The PDK used here is ASAP7 with modified .lib files: the timing, capacitance and power values were changed, while the .lef, .gds and wire RC files are unchanged. All results below are for the modified .lib, and differ from what the original PDK gives.

===== config.mk =====
export PLATFORM = asap7
export DESIGN_NAME = mul_arbiter_flat
export DESIGN_NICKNAME = d
export VERILOG_FILES = /design/src/rtl/gpioemu_pkg.sv /design/src/rtl/mul_arbiter_if.sv /design/src/rtl/mul_shift_add.sv /design/src/rtl/mul_arbiter.sv /design/src/flat_wrapper.sv
export SDC_FILE = /design/constraint.sdc
export NUM_CORES = 1
export LEC_CHECK = 0
export BC_NLDM_LIB_FILES = /design/modified/asap7sc7p5t_AO_RVT_FF_nldm_211120.lib /design/modified/asap7sc7p5t_INVBUF_RVT_FF_nldm_220122.lib /design/modified/asap7sc7p5t_OA_RVT_FF_nldm_211120.lib /design/modified/asap7sc7p5t_SIMPLE_RVT_FF_nldm_211120.lib /design/modified/asap7sc7p5t_SEQ_RVT_FF_nldm_220123.lib
export BUFFER_PORTS_ARGS = -buffer_cell BUFx2_ASAP7_75t_R
export CORE_ASPECT_RATIO = 0.75
export CORE_MARGIN = 3
export CORE_UTILIZATION = 55
export CORNER = BC
export CTS_CLUSTER_SIZE = 12
export DETAILED_ROUTE_END_ITERATION = 12
export PLACE_DENSITY_LB_ADDON = 0.12
export REMOVE_ABC_BUFFERS = 1
export SLEW_MARGIN = 20
export SYNTH_ARGS = -nofsm -noshare
export SYNTH_HDL_FRONTEND = slang
export SYNTH_HIERARCHICAL = 1
export SYNTH_MINIMUM_KEEP_SIZE = 0
export SYNTH_SLANG_ARGS = --single-unit

===== constraint.sdc =====
# times in ps, capacitances in fF
create_clock -name clk -period 570 [get_ports clk]
set_input_delay 114 -clock clk [delete_from_list [all_inputs] [get_ports clk]]
set_output_delay 114 -clock clk [all_outputs]
set_load 2 [all_outputs]

===== src/rtl/gpioemu_pkg.sv =====
// rtl/gpioemu_pkg.sv - shared types and constants for the two-requester multiplier arbiter
package gpioemu_pkg;

    localparam int MUL_W = 24;
    localparam int POP_W = 6;

    typedef enum logic [1:0] {
        IDLE,
        MULT,
        COUNT,
        DONE
    } state_t;

endpackage


===== src/rtl/mul_arbiter_if.sv =====
// rtl/mul_arbiter_if.sv - request/grant and result bundle between requesters and the arbiter
interface mul_arbiter_if #(
    parameter int MUL_W = gpioemu_pkg::MUL_W
);

    logic [1:0]                    req;
    logic [MUL_W-1:0]              a1_0;
    logic [MUL_W-1:0]              a2_0;
    logic [MUL_W-1:0]              a1_1;
    logic [MUL_W-1:0]              a2_1;
    logic [1:0]                    gnt;
    logic [1:0]                    done;
    logic [31:0]                   w;
    logic [gpioemu_pkg::POP_W-1:0] l;
    logic                          valid;
    logic                          busy;

    modport master (
        output req, a1_0, a2_0, a1_1, a2_1,
        input  gnt, done, w, l, valid, busy
    );

    modport slave (
        input  req, a1_0, a2_0, a1_1, a2_1,
        output gnt, done, w, l, valid, busy
    );

endinterface


===== src/rtl/mul_shift_add.sv =====
// rtl/mul_shift_add.sv - sequential shift-add multiplier, one partial product per step
module mul_shift_add #(
    parameter int MUL_W = gpioemu_pkg::MUL_W
) (
    input  logic                 clk,
    input  logic                 reset,
    input  logic                 start,
    input  logic                 clear,
    input  logic                 step,
    input  logic [MUL_W-1:0]     a1,
    input  logic [MUL_W-1:0]     a2,
    output logic [2*MUL_W-1:0]   product
);

    localparam int PROD_W = 2 * MUL_W;

    // Multiplicand is kept full product width so the left shifts never lose bits.
    logic [PROD_W-1:0] mcand;
    logic [MUL_W-1:0]  mplier;
    logic [PROD_W-1:0] acc;

    // Load operands on start; each step adds the shifted multiplicand when the current multiplier LSB is set.
    always_ff @(posedge clk) begin
        if (reset) begin
            mcand  <= '0;
            mplier <= '0;
            acc    <= '0;
        end else begin
            if (clear) begin
                acc <= '0;
            end else if (step && mplier[0]) begin
                acc <= acc + mcand;
            end

            if (start) begin
                mcand  <= PROD_W'(a1);
                mplier <= a2;
            end else if (step) begin
                mcand  <= mcand << 1;
                mplier <= mplier >> 1;
            end
        end
    end

    assign product = acc;

endmodule


===== src/rtl/mul_arbiter.sv =====
// rtl/mul_arbiter.sv - round-robin arbiter sharing one shift-add multiplier between two requesters
module mul_arbiter #(
    parameter int MUL_W = gpioemu_pkg::MUL_W
) (
    input  logic          clk,
    input  logic          reset,
    mul_arbiter_if.slave  bus
);

    import gpioemu_pkg::*;

    localparam int CNT_W  = $clog2(MUL_W);
    localparam int PROD_W = 2 * MUL_W;

    state_t             state;
    logic [CNT_W-1:0]   step_cnt;
    logic               last_gnt;
    logic               owner;
    logic [POP_W-1:0]   pop_cnt;
    logic [POP_W-1:0]   pop_next;

    logic [1:0]         gnt_r;
    logic [1:0]         done_r;
    logic [31:0]        w_r;
    logic [POP_W-1:0]   l_r;
    logic               valid_r;
    logic               busy_r;

    logic               grant;
    logic               pick;
    logic               step;
    logic [MUL_W-1:0]   a1_sel;
    logic [MUL_W-1:0]   a2_sel;
    logic [PROD_W-1:0]  product;

    // Round-robin choice: on a tie the requester not granted last wins; otherwise whoever is asking.
    assign grant  = (state == IDLE) && (|bus.req);
    assign pick   = (bus.req == 2'b11) ? ~last_gnt : bus.req[1];
    assign a1_sel = pick ? bus.a1_1 : bus.a1_0;
    assign a2_sel = pick ? bus.a2_1 : bus.a2_0;
    assign step   = (state == MULT);

    mul_shift_add #(
        .MUL_W(MUL_W)
    ) u_mul (
        .clk     (clk),
        .reset   (reset),
        .start   (grant),
        .clear   (grant),
        .step    (step),
        .a1      (a1_sel),
        .a2      (a2_sel),
        .product (product)
    );

    // Popcount of the low product word, registered during COUNT.
    always_comb begin
        pop_next = '0;
        for (int i = 0; i < 32; i++) begin
            pop_next = pop_next + POP_W'(product[i]);
        end
    end

    // Job sequencer: IDLE grants, MULT runs a fixed MUL_W steps, COUNT latches the popcount, DONE publishes results.
    always_ff @(posedge clk) begin
        if (reset) begin
            state    <= IDLE;
            step_cnt <= '0;
            last_gnt <= 1'b1;
            owner    <= 1'b0;
            pop_cnt  <= '0;
            gnt_r    <= '0;
            done_r   <= '0;
            w_r      <= '0;
            l_r      <= '0;
            valid_r  <= 1'b0;
            busy_r   <= 1'b0;
        end else begin
            gnt_r  <= '0;
            done_r <= '0;
            case (state)
                IDLE: begin
                    if (grant) begin
                        gnt_r    <= pick ? 2'b10 : 2'b01;
                        owner    <= pick;
                        last_gnt <= pick;
                        step_cnt <= '0;
                        busy_r   <= 1'b1;
                        state    <= MULT;
                    end
                end
                MULT: begin
                    step_cnt <= step_cnt + 1'b1;
                    if (step_cnt == CNT_W'(MUL_W - 1)) begin
                        state <= COUNT;
                    end
                end
                COUNT: begin
                    pop_cnt <= pop_next;
                    state   <= DONE;
                end
                DONE: begin
                    w_r     <= product[31:0];
                    l_r     <= pop_cnt;
                    valid_r <= ~|product[PROD_W-1:32];
                    done_r  <= owner ? 2'b10 : 2'b01;
                    busy_r  <= 1'b0;
                    state   <= IDLE;
                end
                default: begin
                    state <= IDLE;
                end
            endcase
        end
    end

    assign bus.gnt   = gnt_r;
    assign bus.done  = done_r;
    assign bus.w     = w_r;
    assign bus.l     = l_r;
    assign bus.valid = valid_r;
    assign bus.busy  = busy_r;

endmodule


===== src/flat_wrapper.sv =====
// flat-port wrapper written by rule: the top's interface ports become plain ports
module mul_arbiter_flat import gpioemu_pkg::*;
#(
    parameter int MUL_W = gpioemu_pkg::MUL_W
)
  (clk, reset, bus_req, bus_a1_0, bus_a2_0, bus_a1_1, bus_a2_1, bus_gnt, bus_done, bus_w, bus_l, bus_valid, bus_busy);
  mul_arbiter_if #(.MUL_W(MUL_W)) bus_i ();
  input  logic clk;
  input  logic reset;
  input wire logic [$bits(bus_i.req)-1:0] bus_req;
  input wire logic [$bits(bus_i.a1_0)-1:0] bus_a1_0;
  input wire logic [$bits(bus_i.a2_0)-1:0] bus_a2_0;
  input wire logic [$bits(bus_i.a1_1)-1:0] bus_a1_1;
  input wire logic [$bits(bus_i.a2_1)-1:0] bus_a2_1;
  output wire logic [$bits(bus_i.gnt)-1:0] bus_gnt;
  output wire logic [$bits(bus_i.done)-1:0] bus_done;
  output wire logic [$bits(bus_i.w)-1:0] bus_w;
  output wire logic [$bits(bus_i.l)-1:0] bus_l;
  output wire logic [$bits(bus_i.valid)-1:0] bus_valid;
  output wire logic [$bits(bus_i.busy)-1:0] bus_busy;
  assign bus_i.req = bus_req;
  assign bus_i.a1_0 = bus_a1_0;
  assign bus_i.a2_0 = bus_a2_0;
  assign bus_i.a1_1 = bus_a1_1;
  assign bus_i.a2_1 = bus_a2_1;
  assign bus_gnt = bus_i.gnt;
  assign bus_done = bus_i.done;
  assign bus_w = bus_i.w;
  assign bus_l = bus_i.l;
  assign bus_valid = bus_i.valid;
  assign bus_busy = bus_i.busy;
  mul_arbiter #(.MUL_W(MUL_W)) u_core (.clk(clk), .reset(reset), .bus(bus_i));
endmodule

===== asap7_excerpts/config.mk =====
# Excerpt of asap7/config.mk
# A value set with ?= is a default, which the design's own settings replace.
export DONT_USE_CELLS          = *x1p*_ASAP7* *xp*_ASAP7*
export DONT_USE_CELLS          += SDF* ICG*
export MIN_ROUTING_LAYER       ?= M2
export MIN_CLK_ROUTING_LAYER   ?= M4
export MAX_ROUTING_LAYER       ?= M7

===== asap7_excerpts/tech.lef =====
# Excerpt of asap7/lef/asap7_tech_1x_201209.lef
LAYER M2
  TYPE ROUTING ;
  DIRECTION HORIZONTAL ;
  WIDTH 0.018 ;
  PITCH 0.045 0.036 ;
END M2
LAYER M3
  TYPE ROUTING ;
  DIRECTION VERTICAL ;
  PITCH 0.036 ;
  WIDTH 0.018 ;
END M3
LAYER M4
  TYPE ROUTING ;
  DIRECTION HORIZONTAL ;
  PITCH 0.048 ;
  WIDTH 0.024 ;
END M4
LAYER M5
  TYPE ROUTING ;
  DIRECTION VERTICAL ;
  PITCH 0.048 ;
  WIDTH 0.024 ;
END M5
LAYER M6
  TYPE ROUTING ;
  DIRECTION HORIZONTAL ;
  PITCH 0.064 ;
  WIDTH 0.032 ;
END M6
LAYER M7
  TYPE ROUTING ;
  DIRECTION VERTICAL ;
  PITCH 0.064 ;
  WIDTH 0.032 ;
  TYPE ROUTING ;
  DIRECTION VERTICAL ;
END M7
# Excerpt of asap7/lef/asap7sc7p5t_28_R_1x_220121a.lef
SITE asap7sc7p5t
  CLASS CORE ;
  SIZE 0.054 BY 0.270 ;
END asap7sc7p5t

===== asap7_excerpts/setRC.tcl =====
# Excerpt of asap7/setRC.tcl
# Resistance in kohm and capacitance in fF, per um of wire. Final timing uses extracted values instead.
set_layer_rc -layer M2 -resistance 4.62311E-02 -capacitance 1.84542E-01
set_layer_rc -layer M3 -resistance 3.63251E-02 -capacitance 1.53955E-01
set_layer_rc -layer M4 -resistance 2.03083E-02 -capacitance 1.89434E-01
set_layer_rc -layer M5 -resistance 1.93005E-02 -capacitance 1.71593E-01
set_layer_rc -layer M6 -resistance 1.18619E-02 -capacitance 1.76146E-01
set_layer_rc -layer M7 -resistance 1.25311E-02 -capacitance 1.47030E-01
set_wire_rc -signal -resistance 3.23151E-02 -capacitance 1.73323E-01
set_wire_rc -clock -resistance 5.13971E-02 -capacitance 1.44549E-01

===== asap7_excerpts/modified/cells.lib =====
/* modified .lib (not the original values) */
/* Excerpt of the modified library that the flow read. It holds, for a selection of cell families,
   the type with the most total area after synthesis of the first run. It also covers part of the
   worst setup path after layout of the first run. Some of that path's arcs have their delay table,
   with only the index points near the path's slews and loads. Of an arc's conditions, only those
   that set its delay on the path are kept. The other tables are samples, cut to their first index
   points. Units and nominal conditions, the same in each file, are given once. Everything else is
   left out. */
/* /design/modified/asap7sc7p5t_AO_RVT_FF_nldm_211120.lib (modified) */
library (asap7sc7p5t_AO_RVT_FF_nldm_211120) {
  delay_model : table_lookup;
  capacitive_load_unit (1,ff);
  leakage_power_unit : "1pW";
  time_unit : "1ps";
  voltage_unit : "1V";
  nom_voltage : 0.77;
  lu_table_template (delay_template_7x7_x1) {
    variable_1 : input_net_transition;
    variable_2 : total_output_net_capacitance;
  }
  cell (AO21x1_ASAP7_75t_R) {
    area : 0.08748;
    leakage_power () {
      value : 72.1733;
    }
    pin (Y) {
      direction : output;
      function : "(A1 * A2) + (B)";
      timing () {
        related_pin : "A1";
        timing_sense : positive_unate;
        timing_type : combinational;
        cell_rise (delay_template_7x7_x1) {
          index_1 ("5, 10, 20");
          index_2 ("0.72, 1.44");
          values ( \
            "12.3055, 14.5756", \
            "13.1817, 15.4555", \
            "14.6324, 16.9478" \
          );
        }
      }
    }
    pin (A1) {
      direction : input;
      capacitance : 0.675809;
    }
    pin (A2) {
      direction : input;
      capacitance : 0.691249;
    }
    pin (B) {
      direction : input;
      capacitance : 0.691565;
    }
  }
}
/* /design/modified/asap7sc7p5t_INVBUF_RVT_FF_nldm_220122.lib (modified) */
library (asap7sc7p5t_INVBUF_RVT_FF_nldm_211120) {
  lu_table_template (delay_template_7x7_x1) {
    variable_1 : input_net_transition;
    variable_2 : total_output_net_capacitance;
  }
  cell (BUFx2_ASAP7_75t_R) {
    area : 0.0729;
    leakage_power () {
      value : 145.254;
    }
    pin (Y) {
      direction : output;
      function : "A";
      timing () {
        related_pin : "A";
        timing_sense : positive_unate;
        timing_type : combinational;
        cell_rise (delay_template_7x7_x1) {
          index_1 ("5, 10, 20");
          index_2 ("1.44, 2.88");
          values ( \
            "10.3947, 12.2681", \
            "11.6438, 13.5123", \
            "13.8572, 15.7142" \
          );
        }
      }
    }
    pin (A) {
      direction : input;
      capacitance : 0.663598;
    }
  }
  cell (INVx1_ASAP7_75t_R) {
    area : 0.04374;
    leakage_power () {
      value : 53.1644;
    }
    pin (Y) {
      direction : output;
      function : "!A";
      timing () {
        related_pin : "A";
        timing_sense : negative_unate;
        timing_type : combinational;
        cell_rise (delay_template_7x7_x1) {
          index_1 ("5, 10, 20, 40");
          index_2 ("2.88, 5.76, 11.52, 23.04");
          values ( \
            "8.20395, 13.8741, 25.2082, 47.8574", \
            "9.44115, 15.1409, 26.4521, 49.0359", \
            "12.0557, 17.7584, 29.0338, 51.5649", \
            "16.0805, 22.9565, 34.4105, 57.0317" \
          );
        }
      }
    }
    pin (A) {
      direction : input;
      capacitance : 0.943528;
    }
  }
}
/* /design/modified/asap7sc7p5t_OA_RVT_FF_nldm_211120.lib (modified) */
library (asap7sc7p5t_OA_RVT_FF_nldm_211120) {
  lu_table_template (delay_template_7x7_x1) {
    variable_1 : input_net_transition;
    variable_2 : total_output_net_capacitance;
  }
  power_lut_template (power_template_7x7_x1) {
    variable_1 : input_transition_time;
    variable_2 : total_output_net_capacitance;
  }
  cell (OA211x2_ASAP7_75t_R) {
    area : 0.11664;
    leakage_power () {
      value : 141.732;
    }
    pin (Y) {
      direction : output;
      function : "(A1 * B * C) + (A2 * B * C)";
      timing () {
        related_pin : "A2";
        timing_sense : positive_unate;
        timing_type : combinational;
        cell_rise (delay_template_7x7_x1) {
          index_1 ("5, 10");
          index_2 ("1.44, 2.88, 5.76");
          values ( \
            "13.8051, 15.9258, 19.4062", \
            "14.6824, 16.7708, 20.2595" \
          );
        }
      }
      internal_power () {
        related_pin : "C";
        when : "(!A1 * A2 * B)";
        rise_power (power_template_7x7_x1) {
          index_1 ("5, 10, 20");
          index_2 ("1.44, 2.88, 5.76");
          values ( \
            "0.186241, 0.191109, 0.198603", \
            "0.184514, 0.189217, 0.196776", \
            "0.18237, 0.186344, 0.188662" \
          );
        }
      }
    }
    pin (A1) {
      direction : input;
      capacitance : 0.551989;
    }
    pin (A2) {
      direction : input;
      capacitance : 0.581827;
    }
    pin (B) {
      direction : input;
      capacitance : 0.445757;
    }
    pin (C) {
      direction : input;
      capacitance : 0.456206;
    }
  }
}
/* /design/modified/asap7sc7p5t_SIMPLE_RVT_FF_nldm_211120.lib (modified) */
library (asap7sc7p5t_SIMPLE_RVT_FF_nldm_250407) {
  lu_table_template (delay_template_7x7) {
    variable_1 : input_net_transition;
    variable_2 : total_output_net_capacitance;
  }
  power_lut_template (power_template_7x7) {
    variable_1 : input_transition_time;
    variable_2 : total_output_net_capacitance;
  }
  cell (AND2x2_ASAP7_75t_R) {
    area : 0.08748;
    cell_leakage_power : 71.2838;
    leakage_power () {
      value : 71.2838;
    }
    pin (Y) {
      direction : output;
      function : "(A * B)";
      timing () {
        related_pin : "B";
        timing_sense : positive_unate;
        timing_type : combinational;
        cell_fall (delay_template_7x7) {
          index_1 ("40, 80");
          index_2 ("2.88, 5.76");
          values ( \
            "19.4614, 22.4147", \
            "24.6997, 27.8068" \
          );
        }
      }
    }
    pin (A) {
      direction : input;
      capacitance : 0.63339;
    }
    pin (B) {
      direction : input;
      capacitance : 0.646252;
    }
  }
  cell (FAx1_ASAP7_75t_R) {
    area : 0.20412;
    cell_leakage_power : 194.876;
    leakage_power () {
      value : 194.876;
    }
    pin (CON) {
      direction : output;
      function : "(!A * !B) + (!A * !CI) + (!B * !CI)";
      timing () {
        related_pin : "B";
        timing_sense : negative_unate;
        timing_type : combinational;
        when : "(!A * CI)";
        cell_rise (delay_template_7x7) {
          index_1 ("10, 20");
          index_2 ("2.88, 5.76");
          values ( \
            "24.6914, 37.855", \
            "27.3647, 40.6028" \
          );
        }
      }
      timing () {
        related_pin : "CI";
        timing_sense : negative_unate;
        timing_type : combinational;
        when : "(!A * B)";
        cell_rise (delay_template_7x7) {
          index_1 ("10, 20, 40, 80, 160");
          index_2 ("1.44, 2.88, 5.76");
          values ( \
            "16.7387, 23.5255, 36.8602", \
            "19.4658, 26.2596, 39.643", \
            "24.7132, 31.911, 45.3006", \
            "32.0865, 41.4025, 56.7734", \
            "42.2207, 54.2605, 74.1118" \
          );
        }
      }
    }
    pin (SN) {
      direction : output;
      function : "(A * B * !CI) + (A * !B * CI) + (!A * B * CI) + (!A * !B * !CI)";
    }
    pin (A) {
      direction : input;
      capacitance : 2.94232;
    }
    pin (B) {
      direction : input;
      capacitance : 3.22845;
    }
    pin (CI) {
      direction : input;
      capacitance : 2.37786;
    }
  }
  cell (NAND2x1_ASAP7_75t_R) {
    area : 0.08748;
    cell_leakage_power : 107.344;
    leakage_power () {
      value : 107.344;
    }
    pin (Y) {
      direction : output;
      function : "(!A) + (!B)";
      timing () {
        related_pin : "A";
        timing_sense : negative_unate;
        timing_type : combinational;
        cell_rise (delay_template_7x7) {
          index_1 ("5, 10");
          index_2 ("0.72, 1.44, 2.88");
          values ( \
            "9.46103, 11.9038, 16.6521", \
            "11.4607, 13.918, 18.6987" \
          );
        }
      }
      internal_power () {
        related_pin : "B";
        rise_power (power_template_7x7) {
          index_1 ("5, 10, 20");
          index_2 ("0.72, 1.44, 2.88");
          values ( \
            "0.31856, 0.348289, 0.375491", \
            "0.290546, 0.316339, 0.34634", \
            "0.280642, 0.296072, 0.316773" \
          );
        }
      }
    }
    pin (A) {
      direction : input;
      capacitance : 1.13293;
    }
    pin (B) {
      direction : input;
      capacitance : 1.13458;
    }
  }
  cell (NOR2x1_ASAP7_75t_R) {
    area : 0.08748;
    cell_leakage_power : 71.103;
    leakage_power () {
      value : 71.103;
    }
    pin (Y) {
      direction : output;
      function : "(!A * !B)";
      timing () {
        related_pin : "A";
        timing_sense : negative_unate;
        timing_type : combinational;
        cell_rise (delay_template_7x7) {
          index_1 ("5, 10, 20");
          index_2 ("0.72, 1.44, 2.88");
          values ( \
            "4.94239, 6.31843, 9.00979", \
            "5.83015, 7.25011, 9.95494", \
            "6.97387, 8.66686, 11.6724" \
          );
        }
      }
    }
    pin (A) {
      direction : input;
      capacitance : 1.41627;
    }
    pin (B) {
      direction : input;
      capacitance : 1.43545;
    }
  }
  cell (OR3x1_ASAP7_75t_R) {
    area : 0.08748;
    cell_leakage_power : 91.0084;
    leakage_power () {
      value : 91.0084;
    }
    pin (Y) {
      direction : output;
      function : "(A) + (B) + (C)";
      timing () {
        related_pin : "A";
        timing_sense : positive_unate;
        timing_type : combinational;
        cell_rise (delay_template_7x7) {
          index_1 ("5, 10, 20");
          index_2 ("0.72, 1.44, 2.88");
          values ( \
            "7.68886, 9.2909, 12.2937", \
            "8.77199, 10.3761, 13.3846", \
            "10.2515, 11.8786, 14.9284" \
          );
        }
      }
    }
    pin (A) {
      direction : input;
      capacitance : 0.666769;
    }
    pin (B) {
      direction : input;
      capacitance : 0.625451;
    }
    pin (C) {
      direction : input;
      capacitance : 0.659193;
    }
  }
  cell (XNOR2x2_ASAP7_75t_R) {
    area : 0.16038;
    cell_leakage_power : 250.071;
    leakage_power () {
      value : 250.071;
    }
    pin (Y) {
      direction : output;
      function : "(A * B) + (!A * !B)";
      timing () {
        related_pin : "B";
        timing_sense : negative_unate;
        timing_type : combinational;
        when : "!A";
        cell_fall (delay_template_7x7) {
          index_1 ("5, 10, 20");
          index_2 ("1.44, 2.88");
          values ( \
            "15.964, 17.6506", \
            "16.7441, 18.4273", \
            "17.9858, 19.6698" \
          );
        }
      }
    }
    pin (A) {
      direction : input;
      capacitance : 1.42856;
    }
    pin (B) {
      direction : input;
      capacitance : 1.33893;
    }
  }
}
/* /design/modified/asap7sc7p5t_SEQ_RVT_FF_nldm_220123.lib (modified) */
library (asap7sc7p5t_SEQ_RVT_FF_nldm_220123) {
  lu_table_template (delay_template_7x7) {
    variable_1 : input_net_transition;
    variable_2 : total_output_net_capacitance;
  }
  power_lut_template (passive_power_template_7x1) {
    variable_1 : input_transition_time;
  }
  cell (DFFHQNx1_ASAP7_75t_R) {
    area : 0.2916;
    leakage_power () {
      value : 207.963;
    }
    pin (QN) {
      direction : output;
      function : "IQN";
      timing () {
        related_pin : "CLK";
        timing_sense : non_unate;
        timing_type : rising_edge;
        cell_fall (delay_template_7x7) {
          index_1 ("5, 10, 20");
          index_2 ("1.44, 2.88");
          values ( \
            "28.9891, 33.6681", \
            "30.2269, 34.907", \
            "32.4268, 37.102" \
          );
        }
      }
    }
    pin (CLK) {
      direction : input;
      capacitance : 0.553331;
      internal_power () {
        when : "(!D * !QN)";
        fall_power (passive_power_template_7x1) {
          index_1 ("5, 10");
          values ( \
            "0.919722, 0.912298" \
          );
        }
      }
    }
    pin (D) {
      direction : input;
      capacitance : 0.658631;
    }
    ff (IQN,IQNN) {
      clocked_on : "CLK";
      next_state : "!D";
    }
  }
}

# results with the modified .lib
Word-level counts from Yosys, hierarchy flattened
Index checks and enable logic that the tools add are counted.
- add/sub/neg operators: 33
- multiply operators: 0
- divide/modulo/power cells: 0
- $lt $le $gt $ge: 0
- equal/unequal tests: 7
- shift operators: 0
- multiplexer cells: 16
- bitwise logic cells: 4
- reductions and logical operators: 16
- operator list (cell ; number):
    $add 6x1->6 ; 30
    $mux 24 ; 6
    $add 48x48->48 ; 1
    $reduce_or 16->1 ; 1
    $pmux 5 s2 ; 1
    $mux 2 ; 4
    $pmux 2 s4 ; 1
    $reduce_and 2->1 ; 4
    $eq 2x2->1 const B ; 3
    $reduce_bool 2->1 ; 3
    $reduce_or 2->1 ; 3
    $add 5x1->5 const B ; 1
    $eq 5x5->1 const B ; 1
    $mux 5 ; 1
    $ne 2x1->1 const B ; 2
    $not 1->1 ; 4
    $reduce_or 3->1 ; 1
    $add 1x1->2 ; 1
    $eq 2x1->1 const B ; 1
    $logic_and 1x1->1 ; 2
    $logic_not 2->1 ; 1
    $mux 1 ; 2
    $pmux 1 s2 ; 1
    $logic_not 1->1 ; 1
- register bits after elaboration: 179
- bits in latches: 0
- bits in writable memories: 0
- memory bits (read-only): 0
- bits of input ports: 100
- logic and storage cells: 91
- memories: 0

Longest topological paths before layout
Gate-level depths: netlist of the first run.
- word-level depth: 31
- gate-level depth with buffers: 22
- gate-level depth less buffers: 21

By module
The synthesis of the first run kept the hierarchy.
- by module, submodules not included (module ; times used ; cells each ; area an instance (µm²)):
    mul_shift_add ; 1 ; 1288 ; 151.238
    mul_arbiter ; 1 ; 426 ; 50.972

Worst setup path after synthesis of the first run
No wires, ideal clock.
- path type: reg-to-reg
- start: register u_core.u_mul.acc[3] (netlist: u_core/u_mul/product[3])
- end: register u_core.pop_cnt[3]
- library setup time: 12.1 ps
- arrival time: 517.6 ps
- data required time: 557.9 ps
- setup slack: 40.2 ps
- cell stages (with the launch flop): 21
- path buffers: 1
- clock period less this slack: 529.8 ps
- path through: DFFHQNx1 > BUFx8 > INVx1 > FAx1 > FAx1 > INVx1 > FAx1 > INVx1 > FAx1 > INVx1 > FAx1 > INVx1 > FAx1 > AND2x2 > FAx1 > INVx1 > FAx1 > XNOR2x2 > XNOR2x2 > XOR2x2 > OA211x2
- cells in the longest elaborated chain, start to end: 29
- RTL lines (what ; RTL line ; RTL):
    from (decl) ; mul_shift_add.sv:20 ; logic [PROD_W-1:0] acc;
    from (signal assigned) ; mul_shift_add.sv:32 ; acc <= acc + mcand;
    $add 6x1->6 (29 in a row) ; mul_arbiter.sv:60 ; pop_next = pop_next + POP_W'(product[i]);
    to (signal assigned) ; mul_arbiter.sv:99 ; pop_cnt <= pop_next;
    to (decl) ; mul_arbiter.sv:19 ; logic [POP_W-1:0] pop_cnt;
No other way between the ends.
A chain may end at the register's enable or synchronous reset.

Final worst setup path of the first run
- start: register u_core.u_mul.acc[1] (netlist: u_core/u_mul/product[1])
- end: register u_core.pop_cnt[3]
- cells in the longest elaborated chain, start to end: 31
- RTL lines (what ; RTL line):
    $add 1x1->2 ; mul_arbiter.sv:60
    $add 6x1->6 (30 in a row) ; mul_arbiter.sv:60
No other way between the ends.

Use of the excerpt's cells after synthesis of the first run
- instances and area (library cell ; number ; area (µm²)):
    DFFHQNx1 ; 179 ; 52.196
    NAND2x1 ; 133 ; 11.635
    OA211x2 ; 91 ; 10.614
    INVx1 ; 237 ; 10.366
    XNOR2x2 ; 62 ; 9.944
    AND2x2 ; 110 ; 9.623
    BUFx2 ; 132 ; 9.623
    AO21x1 ; 106 ; 9.273
    NOR2x1 ; 78 ; 6.823
    FAx1 ; 25 ; 5.103
    OR3x1 ; 51 ; 4.461
    other types (35) ; 510 ; 62.548
    all cells ; 1714 ; 202.210

Slew, load and delay along the final worst setup path of the first run
Extracted parasitics: loads include the wires, and delays are computed at the effective capacitance, not at the whole load.
- path type: reg-to-reg
- clock arrival at the launching flip-flop: 52.9 ps
- arc by arc (library cell ; pins ; transitions ; wire delay to the input (ps) ; slew at the input (ps) ; fanout ; load capacitance (fF) ; arc delay (ps) ; output arrival (ps)):
    DFFHQNx1 ; CLK->QN ; rise->fall ; 0.0 ; 9.9 ; 3 ; 2.22 ; 32.7 ; 85.6
    INVx1 ; A->Y ; fall->rise ; 0.1 ; 17.7 ; 4 ; 7.52 ; 20.4 ; 106.1
    FAx1 ; B->SN ; rise->fall ; 0.3 ; 36.7 ; 1 ; 3.70 ; 62.6 ; 169.1
    FAx1 ; CI->CON ; fall->rise ; 1.0 ; 68.8 ; 4 ; 5.59 ; 52.5 ; 222.6
    FAx1 ; CON->SN ; rise->fall ; 0.0 ; 77.1 ; 1 ; 1.02 ; 17.0 ; 239.6
    INVx1 ; A->Y ; fall->rise ; 0.0 ; 29.7 ; 1 ; 3.42 ; 15.0 ; 254.7
    FAx1 ; B->CON ; rise->fall ; 0.4 ; 20.6 ; 1 ; 3.29 ; 24.3 ; 279.3
    FAx1 ; CON->SN ; fall->rise ; 0.0 ; 42.5 ; 1 ; 1.00 ; 16.7 ; 296.0
    INVx1 ; A->Y ; rise->fall ; 0.1 ; 32.2 ; 1 ; 3.31 ; 13.5 ; 309.6
    FAx1 ; B->CON ; fall->rise ; 0.2 ; 17.9 ; 1 ; 3.30 ; 28.7 ; 338.5
    FAx1 ; CON->SN ; rise->fall ; 0.0 ; 46.6 ; 1 ; 0.98 ; 14.1 ; 352.6
    INVx1 ; A->Y ; fall->rise ; 0.1 ; 21.3 ; 1 ; 3.25 ; 13.0 ; 365.7
    FAx1 ; B->CON ; rise->fall ; 0.2 ; 18.0 ; 1 ; 3.05 ; 22.7 ; 388.6
    FAx1 ; CON->SN ; fall->rise ; 0.0 ; 33.8 ; 1 ; 1.00 ; 15.1 ; 403.7
    INVx1 ; A->Y ; rise->fall ; 0.1 ; 26.5 ; 1 ; 2.44 ; 10.7 ; 414.5
    FAx1 ; CI->CON ; fall->rise ; 0.2 ; 13.8 ; 1 ; 3.28 ; 26.4 ; 441.0
    FAx1 ; CON->SN ; rise->fall ; 0.0 ; 46.2 ; 2 ; 2.19 ; 19.6 ; 460.6
    AND2x2 ; B->Y ; fall->fall ; 0.1 ; 41.9 ; 1 ; 3.10 ; 19.8 ; 480.6
    FAx1 ; A->CON ; fall->rise ; 0.2 ; 9.3 ; 1 ; 0.97 ; 14.7 ; 495.5
    INVx1 ; A->Y ; rise->fall ; 0.1 ; 28.0 ; 2 ; 4.33 ; 14.7 ; 510.3
    FAx1 ; CI->CON ; fall->rise ; 0.4 ; 21.1 ; 2 ; 2.39 ; 24.2 ; 534.9
    XNOR2x2 ; B->Y ; rise->rise ; 0.1 ; 38.0 ; 1 ; 1.46 ; 17.9 ; 552.9
    XNOR2x2 ; B->Y ; rise->fall ; 0.1 ; 6.2 ; 1 ; 1.56 ; 16.2 ; 569.3
    XOR2x2 ; B->Y ; fall->rise ; 0.2 ; 6.4 ; 1 ; 0.67 ; 14.8 ; 584.3
    OA211x2 ; A2->Y ; rise->rise ; 0.1 ; 4.6 ; 1 ; 0.70 ; 12.6 ; 596.9
- arrival time: 597.0 ps
- data required time: 611.8 ps
- setup slack: 14.8 ps

# results with the modified .lib
==> summary.md, run 1 <==
| Metric | Value |
|---|---|
| Commonest non-fill, non-tap cells in the layout | `INVx1 (237), DFFHQNx1 (179), BUFx2 (143), NAND2x1 (132), AND2x2 (110)` |
| Gr ovfl total | `0` |
| HPWL after DPL | `roughly 3.6 mm` |
| Ys async rst share | `0%` |
| Filler cells | `1949` |
| Setup Skew | `6.06 ps` |
| Global-route wire length before repair | `7.11 mm` |
| Pins Over Slew Limit | `0` |
| FF-to-FF End | `u_core/pop_cnt[3]` |
| Required @ worst endpoint | `slightly above 600 ps` |
| Outcome | `completed` |
| Gr usage total | `8.65%` |
| Post-Layout Cell Count | `roughly 1900` |
| IO buf count | `between 100 and 150` |
| Clock sinks | `179` |
| Routed wire length | `around 4.7 mm` |
| Syn Area/Cell | `around 0.12 µm²` |
| Routability cong. | `around 0.60` |
| Synth area leaders | `DFFHQNx1 (26%), NAND2x1 (5.8%), OA211x2 (5.2%), INVx1 (5.1%), XNOR2x2 (4.9%)` |
| Via count | `about 15000` |
| DIE WIDTH | `about 28 µm` |
| Yosys top cell area share | `between 20% and 30%` |
| Critical path type | `flip-flop to flip-flop` |
| Initial Utilization | `a little under three fifths` |
| Clock latency on the worst-skew pair | `roughly 53 ps` |
| MaxCap Viol Count | `0` |
| FF-to-FF path depth | `19` |
| Core area | `358 µm²` |
| Cell count after synthesis | `~1700` |
| Yosys synthesis warning count | `34` |
| Distinct cells, synth | `between 40 and 50` |
| Vias in the first global route | `roughly 13000` |
| Pin count of the biggest net entering global routing | `112` |
| Layout Nets | `roughly 1900` |
| Worst reg-to-reg setup slack | `15 ps` |
| Drt via density | `slightly below 8` |
| Mapped cell area | `202 µm²` |
| Worst flop-to-flop path startpoint | `u_core/u_mul/product[1]` |
| Iteration-0 DRC count of the detailed router | `333` |
| Number of synthesized register bits | `around 180` |
| Actual slew at the worst max-slew pin | `around 210 ps` |
| Placed Cells incl. Taps | `around 1800` |
| FMAX | `1800 MHz` |
| H-tree Lvls | `4` |
| Fin crit period | `555 ps` |
| Drc violations | `0` |
| Pwr Density | `between 7000 and 8000 mW/mm²` |
| Worst Setup SP | `u_core/u_mul/product[1]` |
| Worst setup EP type | `flip-flop` |
| Overall power | `about 1.6 mW` |
| Pre-Repair DR Iteration Count | `4` |
| Num CTS Buffers | `17` |
| Hold crit path type | `flip-flop to flip-flop` |
| Leak | `about 190 nW` |
| # setup viols final | `0` |
| Largest fanout on the critical path | `4` |
| Dominant synthesized flop cell | `DFFHQNx1` |
| Clk pin slew, worst setup/hold paths | `~12 ps` |
| Row count | `60` |
| Ratio of final minimum period to clock period | `roughly 97%` |
| CP arrival | `between 500 and 600 ps` |
| Post-CTS setup buffer count | `0` |
| Drt wl/cell | `~2.5 µm` |
| N_diodes | `0` |
| Area grow syn2layout | `5.54%` |
| Ports | `144` |
| Final ANT Viol Nets | `0` |
| RSZ-0062 raised after global routing | `no` |
| Die area | `636 µm²` |
| Worst setup endpoint | `u_core/pop_cnt[3]` |
| Slew Limit Headroom | `35.1%` |
| CTS tree | `built` |
| Post-Route Utilization | `59.6%` |
| Commonest non-fill, non-tap cell in the layout | `INVx1` |
| Fraction of layout cells with a size suffix above 1 | `between 30% and 40%` |
| Hold Violations, Final | `0` |
| Synth area leader | `DFFHQNx1` |
| Max Root-Sink Buffers | `2` |
| Sequential element share of the synthesized area | `25.8%` |
| Die height | `between 20 and 25 µm` |
| CP startpoint kind | `flip-flop` |
| PostCTS Resize Cnt | `0` |
| Peak supply drop | `around 6.5 mV` |
| CTS root buffer | `BUFx8` |
| Post-CTS Hold Buffers | `0` |
==> per-layer routing <==
layer | track usage, % | routed length (µm) | vias to the layer above
M3 | 15.9 | 2090 | 812
M2 | 20.5 | 1880 | 8108
M4 | 3.90 | 561 | 123
M5 | 1.93 | 154 | 0
M1 | - | - | 5719
M6 | 0 | 0 | 0
M7 | 0 | 0 | -
==> kinds of logic after synthesis <==
family                   count (synthesis)  share of synthesized area (%)
flip-flops                             179                           25.8
AO/OA/AOI/OAI                          452                           26.1
adder cells (fa/ha/maj)                 59                           4.73
buffers and inverters                  387                           11.1
AND/OR/NAND/NOR                        536                           24.2
XOR/XNOR                               101                           8.01
==> layout make-up <==
type	count	area [µm²]	area share [%]
clock buffer	20	6.01	2.81
clock inverter	12	1.30	0.608
inverter	237	10.4	4.86
multi-input combinational	1148	128	59.8
sequential	179	52.2	24.5
tap	120	3.50	1.64
timing repair buffer	162	12.4	5.83
==> where the power goes <==
group	internal [mW]	total [mW]	switching, mW
Sequential	0.636	0.678	0.0418
Combinational	0.125	0.268	0.143
Clock	0.369	0.618	0.248
Total	1.13	1.56	0.433
==> sequential cells by signal, indices dropped and copies added (netlist names) <==
name and flops:
u_core/u_mul/mplier 24, u_core/state 2, u_core/bus.valid 1, u_core/pop_cnt 6
u_core/u_mul/product 48, u_core/step_cnt 5, u_core/bus.w 32, u_core/owner 1
u_core/bus.done 2, u_core/last_gnt 1, u_core/u_mul/mcand 48, u_core/bus.l 6
u_core/bus.gnt 2, u_core/bus.busy 1
==> Yosys cell counts (2+ instances only) <==
library cell and n:
BUFx6f 8, AO221x1 4, OR2x2 29, AND4x1 28, BUFx4f 2, AOI211x1 10
NAND3x1 8, INVx1 237, AND5x1 3, AOI21x1 69, NOR2x1 78, XNOR2x2 62
AO211x2 7, OR4x1 17, OR5x1 8, OAI21x1 65, BUFx8 5, AND4x2 2
AOI221x1 6, AO22x1 34, FAx1 25, AND2x2 110, OAI22x1 11, OA22x2 6
XOR2x2 39, NOR3x1 4, AOI22x1 3, AO32x1 3, BUFx3 3, OA211x2 91
AO21x1 106, MAJx2 34, BUFx2 132, NAND2x1 133, DFFHQNx1 179, AND3x1 63
OA21x2 30, OR3x1 51, OA221x2 2
==> worst min-delay path by stage <==
stage / slack (ps) / from / cells past startpoint / to
2_1_floorplan: 28 / u_core/bus.valid / 1 / u_core/bus.valid
3_3_place_gp: 29 / u_core/bus.l[2] / 1 / u_core/bus.l[2]
3_5_place_dp: 29 / u_core/pop_cnt[3] / 1 / u_core/bus.l[3]
4_1_cts: 24 / u_core/pop_cnt[4] / 1 / u_core/bus.l[4]
5_1_grt: 24 / u_core/pop_cnt[4] / 1 / u_core/bus.l[4]
6_report: 23 / u_core/pop_cnt[4] / 1 / u_core/bus.l[4]
==> metrics by stage <==
stage	setup TNS, ps	instance area, µm²	setup WS (ps)	hold WS (ps)
2_1_floorplan	-309	190	-55.9	27.6
3_3_place_gp	0	206	8.66	28.8
3_5_place_dp	0	206	3.67	28.7
4_1_cts	0	213	0.635	24.1
5_1_grt	0	213	0.292	24.5
6_report	0	213	14.8	23.2
==> worst max-delay path, cell delays in order (launching register included) <==
cell      delay [ps]
DFFHQNx1          33
INVx1             20
FAx1              63
FAx1              70
INVx1             15
FAx1              41
INVx1             14
FAx1              43
INVx1             13
FAx1              38
INVx1             11
FAx1              46
AND2x2            20
FAx1              15
INVx1             15
FAx1              24
XNOR2x2           18
XNOR2x2           16
XOR2x2            15
OA211x2           13
(Power assumes the default switching activity.)
==> run 2, diff against run 1 <==
- CELL_PAD_IN_SITES_DETAIL_PLACEMENT: unset -> 0
- CELL_PAD_IN_SITES_GLOBAL_PLACEMENT: unset -> 1
- CORE_UTILIZATION: 55 -> 48
# results with the modified .lib
==> run 2 against run 1 <==
Utilization fell by 7.5 points. Worst setup slack improved by 19 ps. First-iteration DRC count rose by 5.1%. Routed wire length rose by 4.0%. Largest power group unchanged.
==> summary.md, run 2 (synthesized netlist as in run 1, its figures left out) <==
| Metric | Value |
|---|---|
| Outcome | `completed` |
| Clock latency on the worst-skew pair | `between 50 and 60 ps` |
| Wire length on M2 | `2.24 mm` |
| Commonest non-fill, non-tap cells in the layout | `INVx1 (237), DFFHQNx1 (179), BUFx2 (144), NAND2x1 (132), AND2x2 (110)` |
| Pre-Repair DR Iteration Count | `4` |
| Hold Violations, Final | `0` |
| Peak supply drop | `between 3 and 4 mV` |
| H-tree Lvls | `4` |
| WL M4 | `between 600 and 700 µm` |
| Ratio of final minimum period to clock period | `94.0%` |
| Wire length on M3 | `roughly 1.9 mm` |
| Die height | `~24 µm` |
| Fraction of layout cells with a size suffix above 1 | `around a third` |
| Most used routing layer | `M2` |
| Max Root-Sink Buffers | `2` |
| Post-CTS Hold Buffers | `0` |
| Gr usage total | `under 10%` |
| FMAX | `around 1900 MHz` |
| Row count | `between 60 and 70` |
| Iteration-0 DRC count of the detailed router | `350` |
| Drt via density | `just under 8` |
| DIE WIDTH | `between 20 and 30 µm` |
| Clock sinks | `between 150 and 200` |
| Setup Skew | `between 5 and 6 ps` |
| Drc violations | `0` |
| CP arrival | `579 ps` |
| Gr ovfl total | `0` |
| Clk pin slew, worst setup/hold paths | `11 ps` |
| MaxCap Viol Count | `0` |
| Grt M2 use | `a little over a fifth` |
| Critical path type | `flip-flop to flip-flop` |
| Required @ worst endpoint | `613 ps` |
| IO buf count | `between 100 and 150` |
| Pwr Density | `between 7000 and 8000 mW/mm²` |
| Routed wire length | `between 4 and 5 mm` |
| Final ANT Viol Nets | `0` |
| Actual slew at the worst max-slew pin | `~170 ps` |
| Core area | `slightly above 400 µm²` |
| Largest fanout on the critical path | `9` |
| PostCTS Resize Cnt | `0` |
| Hold_ws | `approximately 25 ps` |
| Vias in the first global route | `between 10000 and 15000` |
| M4 usage | `3.93%` |
| CP startpoint kind | `flip-flop` |
| GR Util M3 | `approximately an eighth` |
| Via count | `between 10000 and 15000` |
| HPWL after DPL | `between 3 and 4 mm` |
| Die area | `~700 µm²` |
| Num CTS Buffers | `17` |
| Area grow syn2layout | `5.47%` |
| Fin crit period | `approximately 540 ps` |
| Pins Over Slew Limit | `0` |
| N_diodes | `0` |
| Drt wl/cell | `2.58 µm` |
| Ports | `approximately 140` |
| CTS tree | `built` |
| Global-route wire length before repair | `about 7 mm` |
| Leak | `about 190 nW` |
| Worst setup EP type | `flip-flop` |
| Routability cong. | `a little under 0.6` |
| Worst reg-to-reg setup slack | `approximately 34 ps` |
| CTS root buffer | `BUFx8` |
| Initial Utilization | `between 40% and 50%` |
| RSZ-0062 raised after global routing | `no` |
| Overall power | `1.54 mW` |
| Commonest non-fill, non-tap cell in the layout | `INVx1` |
| Pin count of the biggest net entering global routing | `83` |
| Layout Nets | `about 1900` |
| Slew Limit Headroom | `between 40% and 50%` |
| # setup viols final | `0` |
| Hold crit path type | `flip-flop to flip-flop` |
[run 2: cell types whose count changed in the layout (fill, tap and decap cells not counted)]
cell,before,now
BUFx12,3,1
BUFx16f,17,16
BUFx2,143,144
BUFx3,16,19
INVx2,1,2
INVx3,2,1
INVx4,4,5
INVx5,3,2
INVx6,1,2
[run 2: per-stage QoR]
step,setup slack [ps],area (µm²),cells,util [%],TNS (ps)
floorplan,-55.9,190,1564,-,-309
global placement,2.40,206,1854,50.4,0
detailed placement,-5.04,206,1854,50.4,-5.04
CTS,3.18,213,1886,52.1,0
global route,13.3,213,1888,52.2,0
finish,34.0,213,1888,52.2,0
[run 2: what timing repair did]
| item | in CTS | in global routing |
|---|---|---|
| setup buffers | 0 | 2 |
| endpoints found under the setup margin | 1 | 2 |
| pin swaps | 2 | 2 |
[run 2: path summary, 6_finish.rpt]
path                       startpoint  cells past startpoint           endpoint
max reg2reg  u_core/u_mul/product[17]                     20  u_core/pop_cnt[3]
min reg2reg         u_core/pop_cnt[0]                      1    u_core/bus.l[0]
min                 u_core/pop_cnt[0]                      1    u_core/bus.l[0]
max          u_core/u_mul/product[17]                     20  u_core/pop_cnt[3]
[run 2: final cells by class]
class / count / area (µm²)
clock buffer: 19 / 5.61
timing repair buffer: 164 / 12.4
clock inverter: 13 / 1.39
tap: 128 / 3.73
fill: 2266 / 195
sequential: 179 / 52.2
multi-input combinational: 1148 / 128
inverter: 237 / 10.4
[run 2: routing by layer]
layer | share of wire [%] | up-vias
M7 | 0 | -
M6 | 0 | 0
M5 | 2.6 | 0
M4 | 13 | 78
M3 | 39 | 813
M2 | 46 | 8138
M1 | - | 5721
[run 2: critical path, cell delays in order, from the launching register on]
cell	delay, ps
DFFHQNx1	28
BUFx3	16
INVx1	13
FAx1	60
FAx1	57
INVx1	12
FAx1	38
INVx1	11
FAx1	41
INVx1	14
FAx1	38
INVx1	11
FAx1	48
AND2x2	20
FAx1	15
INVx1	15
FAx1	24
XNOR2x2	18
XNOR2x2	16
XOR2x2	15
OA211x2	13
[run 2: report_power, final]
group          internal (mW)  leakage (nW)  switching, mW
logic                  0.122           138          0.143
registers              0.636          40.4         0.0419
clock network          0.345          10.9          0.250
==> run 3, diff against run 2 <==
- BUFFER_PORTS_ARGS: -buffer_cell BUFx2_ASAP7_75t_R -> -buffer_cell BUFx4_ASAP7_75t_R
- TNS_END_PERCENT: unset -> 20
# results with the modified .lib
==> run 3 against run 2 <==
Non-clock buffer count grew 2. Critical endpoint unchanged. Clock skew down 0.41 ps. Utilization is 1.0 points higher. Total power rose by 0.89%. Worst setup slack improved by 3.9 ps. Die area is the same. Final cell count is 0.11% higher. Clock power about the same. Maximum frequency is 0.73% higher. Via count up 0.27%.
==> summary.md, run 3 (synthesized netlist as in run 1, its figures left out) <==
| Metric | Value |
|---|---|
| Actual slew at the worst max-slew pin | `about 170 ps` |
| WL M4 | `643 µm` |
| Final TNS setup | `0 ps` |
| Pwr Density | `roughly 7100 mW/mm²` |
| Die area | `between 700 and 800 µm²` |
| Vias in the first global route | `around 13000` |
| Hold crit path type | `flip-flop to flip-flop` |
| Critical path type | `flip-flop to flip-flop` |
| Fin crit period | `532 ps` |
| Via count | `between 10000 and 15000` |
| Iteration-0 DRC count of the detailed router | `around 350` |
| Max layer used | `M5` |
| Core area | `about 400 µm²` |
| HPWL after DPL | `3.81 mm` |
| Hold_ws | `~26 ps` |
| Fraction of layout cells with a size suffix above 1 | `35.1%` |
| Gr ovfl total | `0` |
| Worst setup EP type | `flip-flop` |
| # setup viols final | `0` |
| Outcome | `completed` |
| Largest fanout on the critical path | `9` |
| Clock sinks | `179` |
| Ports | `about 140` |
| Post-Layout Cell Count | `~1900` |
| Required @ worst endpoint | `613 ps` |
| Wire length on M3 | `about 1.9 mm` |
| Global-route wire length before repair | `around 7.3 mm` |
| Commonest non-fill, non-tap cells in the layout | `INVx1 (237), DFFHQNx1 (179), BUFx4 (143), NAND2x1 (132), AND2x2 (110)` |
| Placed Cells incl. Taps | `1856` |
| Layout Nets | `around 1900` |
| Max Root-Sink Buffers | `2` |
| CTS root buffer | `BUFx8` |
| Pint | `between 1 and 1.5 mW` |
| Pre-Repair DR Iteration Count | `4` |
| Routability cong. | `between 0.5 and 0.6` |
| Setup Skew | `approximately 5.5 ps` |
| Row count | `64` |
| Drt wl/cell | `between 2 and 3 µm` |
| Post-CTS Hold Buffers | `0` |
| Switching power | `0.417 mW` |
| PostCTS Resize Cnt | `0` |
| Clock network fraction of design power | `about two fifths` |
| FMAX | `~1900 MHz` |
| DIE WIDTH | `~30 µm` |
| Routed wire length | `roughly 4.9 mm` |
| Area grow syn2layout | `7.56%` |
| Gr usage total | `under 10%` |
| Pins Over Slew Limit | `0` |
| Sequential share of power | `a little over two fifths` |
| Initial Utilization | `approximately half` |
| Leak | `about 200 nW` |
| Hold Violations, Final | `0` |
| CTS tree | `built` |
| Drt via density | `about 7.8` |
| Slew Limit Headroom | `approximately 46%` |
| Post-Route Utilization | `53.2%` |
| RSZ-0062 raised after global routing | `no` |
| Commonest non-fill, non-tap cell in the layout | `INVx1` |
| Drc violations | `0` |
| Clk pin slew, worst setup/hold paths | `between 10 and 15 ps` |
| Wire length on M2 | `around 2.3 mm` |
| Die height | `approximately 24 µm` |
| Clock latency on the worst-skew pair | `roughly 54 ps` |
| Final ANT Viol Nets | `0` |
| Ratio of final minimum period to clock period | `around 93%` |
| Sw Share | `26.9%` |
| Pin count of the biggest net entering global routing | `86` |
| MaxCap Viol Count | `0` |
| Peak supply drop | `~3.2 mV` |
| Filler cells | `between 2000 and 2500` |
| CP startpoint kind | `flip-flop` |
| N_diodes | `0` |
| IO buf count | `143` |
| CP arrival | `about 580 ps` |
| Logic gate share of total power | `17.9%` |
| H-tree Lvls | `4` |
| Num CTS Buffers | `17` |
==> run 3: power groups by stage <==
stage          clock [mW]  combinational [mW]  sequential [mW]
2_1_floorplan           0               0.224            0.690
3_3_place_gp            0               0.275            0.695
3_5_place_dp            0               0.276            0.695
4_1_cts             0.600               0.277            0.680
5_1_grt             0.615               0.289            0.680
6_report            0.595               0.278            0.679
==> run 3: critical path, stage by stage, from the launching register on <==
cell      delay (ps)
DFFHQNx1          28
BUFx3             17
INVx1             13
FAx1              59
FAx1              56
INVx1             12
FAx1              38
INVx1             11
FAx1              42
INVx1             14
FAx1              38
INVx1             11
FAx1              47
AND2x2            20
FAx1              15
INVx1             15
FAx1              24
XNOR2x2           18
XNOR2x2           16
XOR2x2            15
OA211x2           13
==> run 3: timing repair <==
action                     in CTS  in global routing
setup buffers                   0                  2
pin swaps                       2                  2
setup endpoints to repair       1                  2
==> run 3: final timing paths <==
check                                          to  depth (start not counted)                     start  slack, ps
worst min register to register    u_core/bus.l[0]                          1         u_core/pop_cnt[0]         26
worst min-delay path              u_core/bus.l[0]                          1         u_core/pop_cnt[0]         26
worst max-delay path            u_core/pop_cnt[3]                         20  u_core/u_mul/product[17]         38
worst max register to register  u_core/pop_cnt[3]                         20  u_core/u_mul/product[17]         38
==> run 3: area by class of cell <==
cell class                      count  area [µm²]  area share (%)
Multi-Input combinational cell   1148         128            58.7
Inverter                          237        10.4            4.77
Clock inverter                      9       0.714           0.328
Tap cell                          128        3.73            1.72
Sequential cell                   179        52.2            24.0
Timing Repair Buffer              166        16.8            7.72
Clock buffer                       23        6.11            2.81
==> run 3: metal layers <==
layer	up-vias	GRT usage, %
M7	-	0
M1	5727	-
M5	0	1.87
M3	828	13.1
M2	8158	21.2
M6	0	0
M4	77	4.28
==> run 3: through the flow <==
step	worst slack [ps]	area [µm²]	power (mW)
2_1_floorplan	-55.9	190	0.914
3_3_place_gp	2.94	211	0.970
3_5_place_dp	-5.44	211	0.971
4_1_cts	3.49	217	1.56
5_1_grt	13.9	218	1.58
6_report	37.9	218	1.55
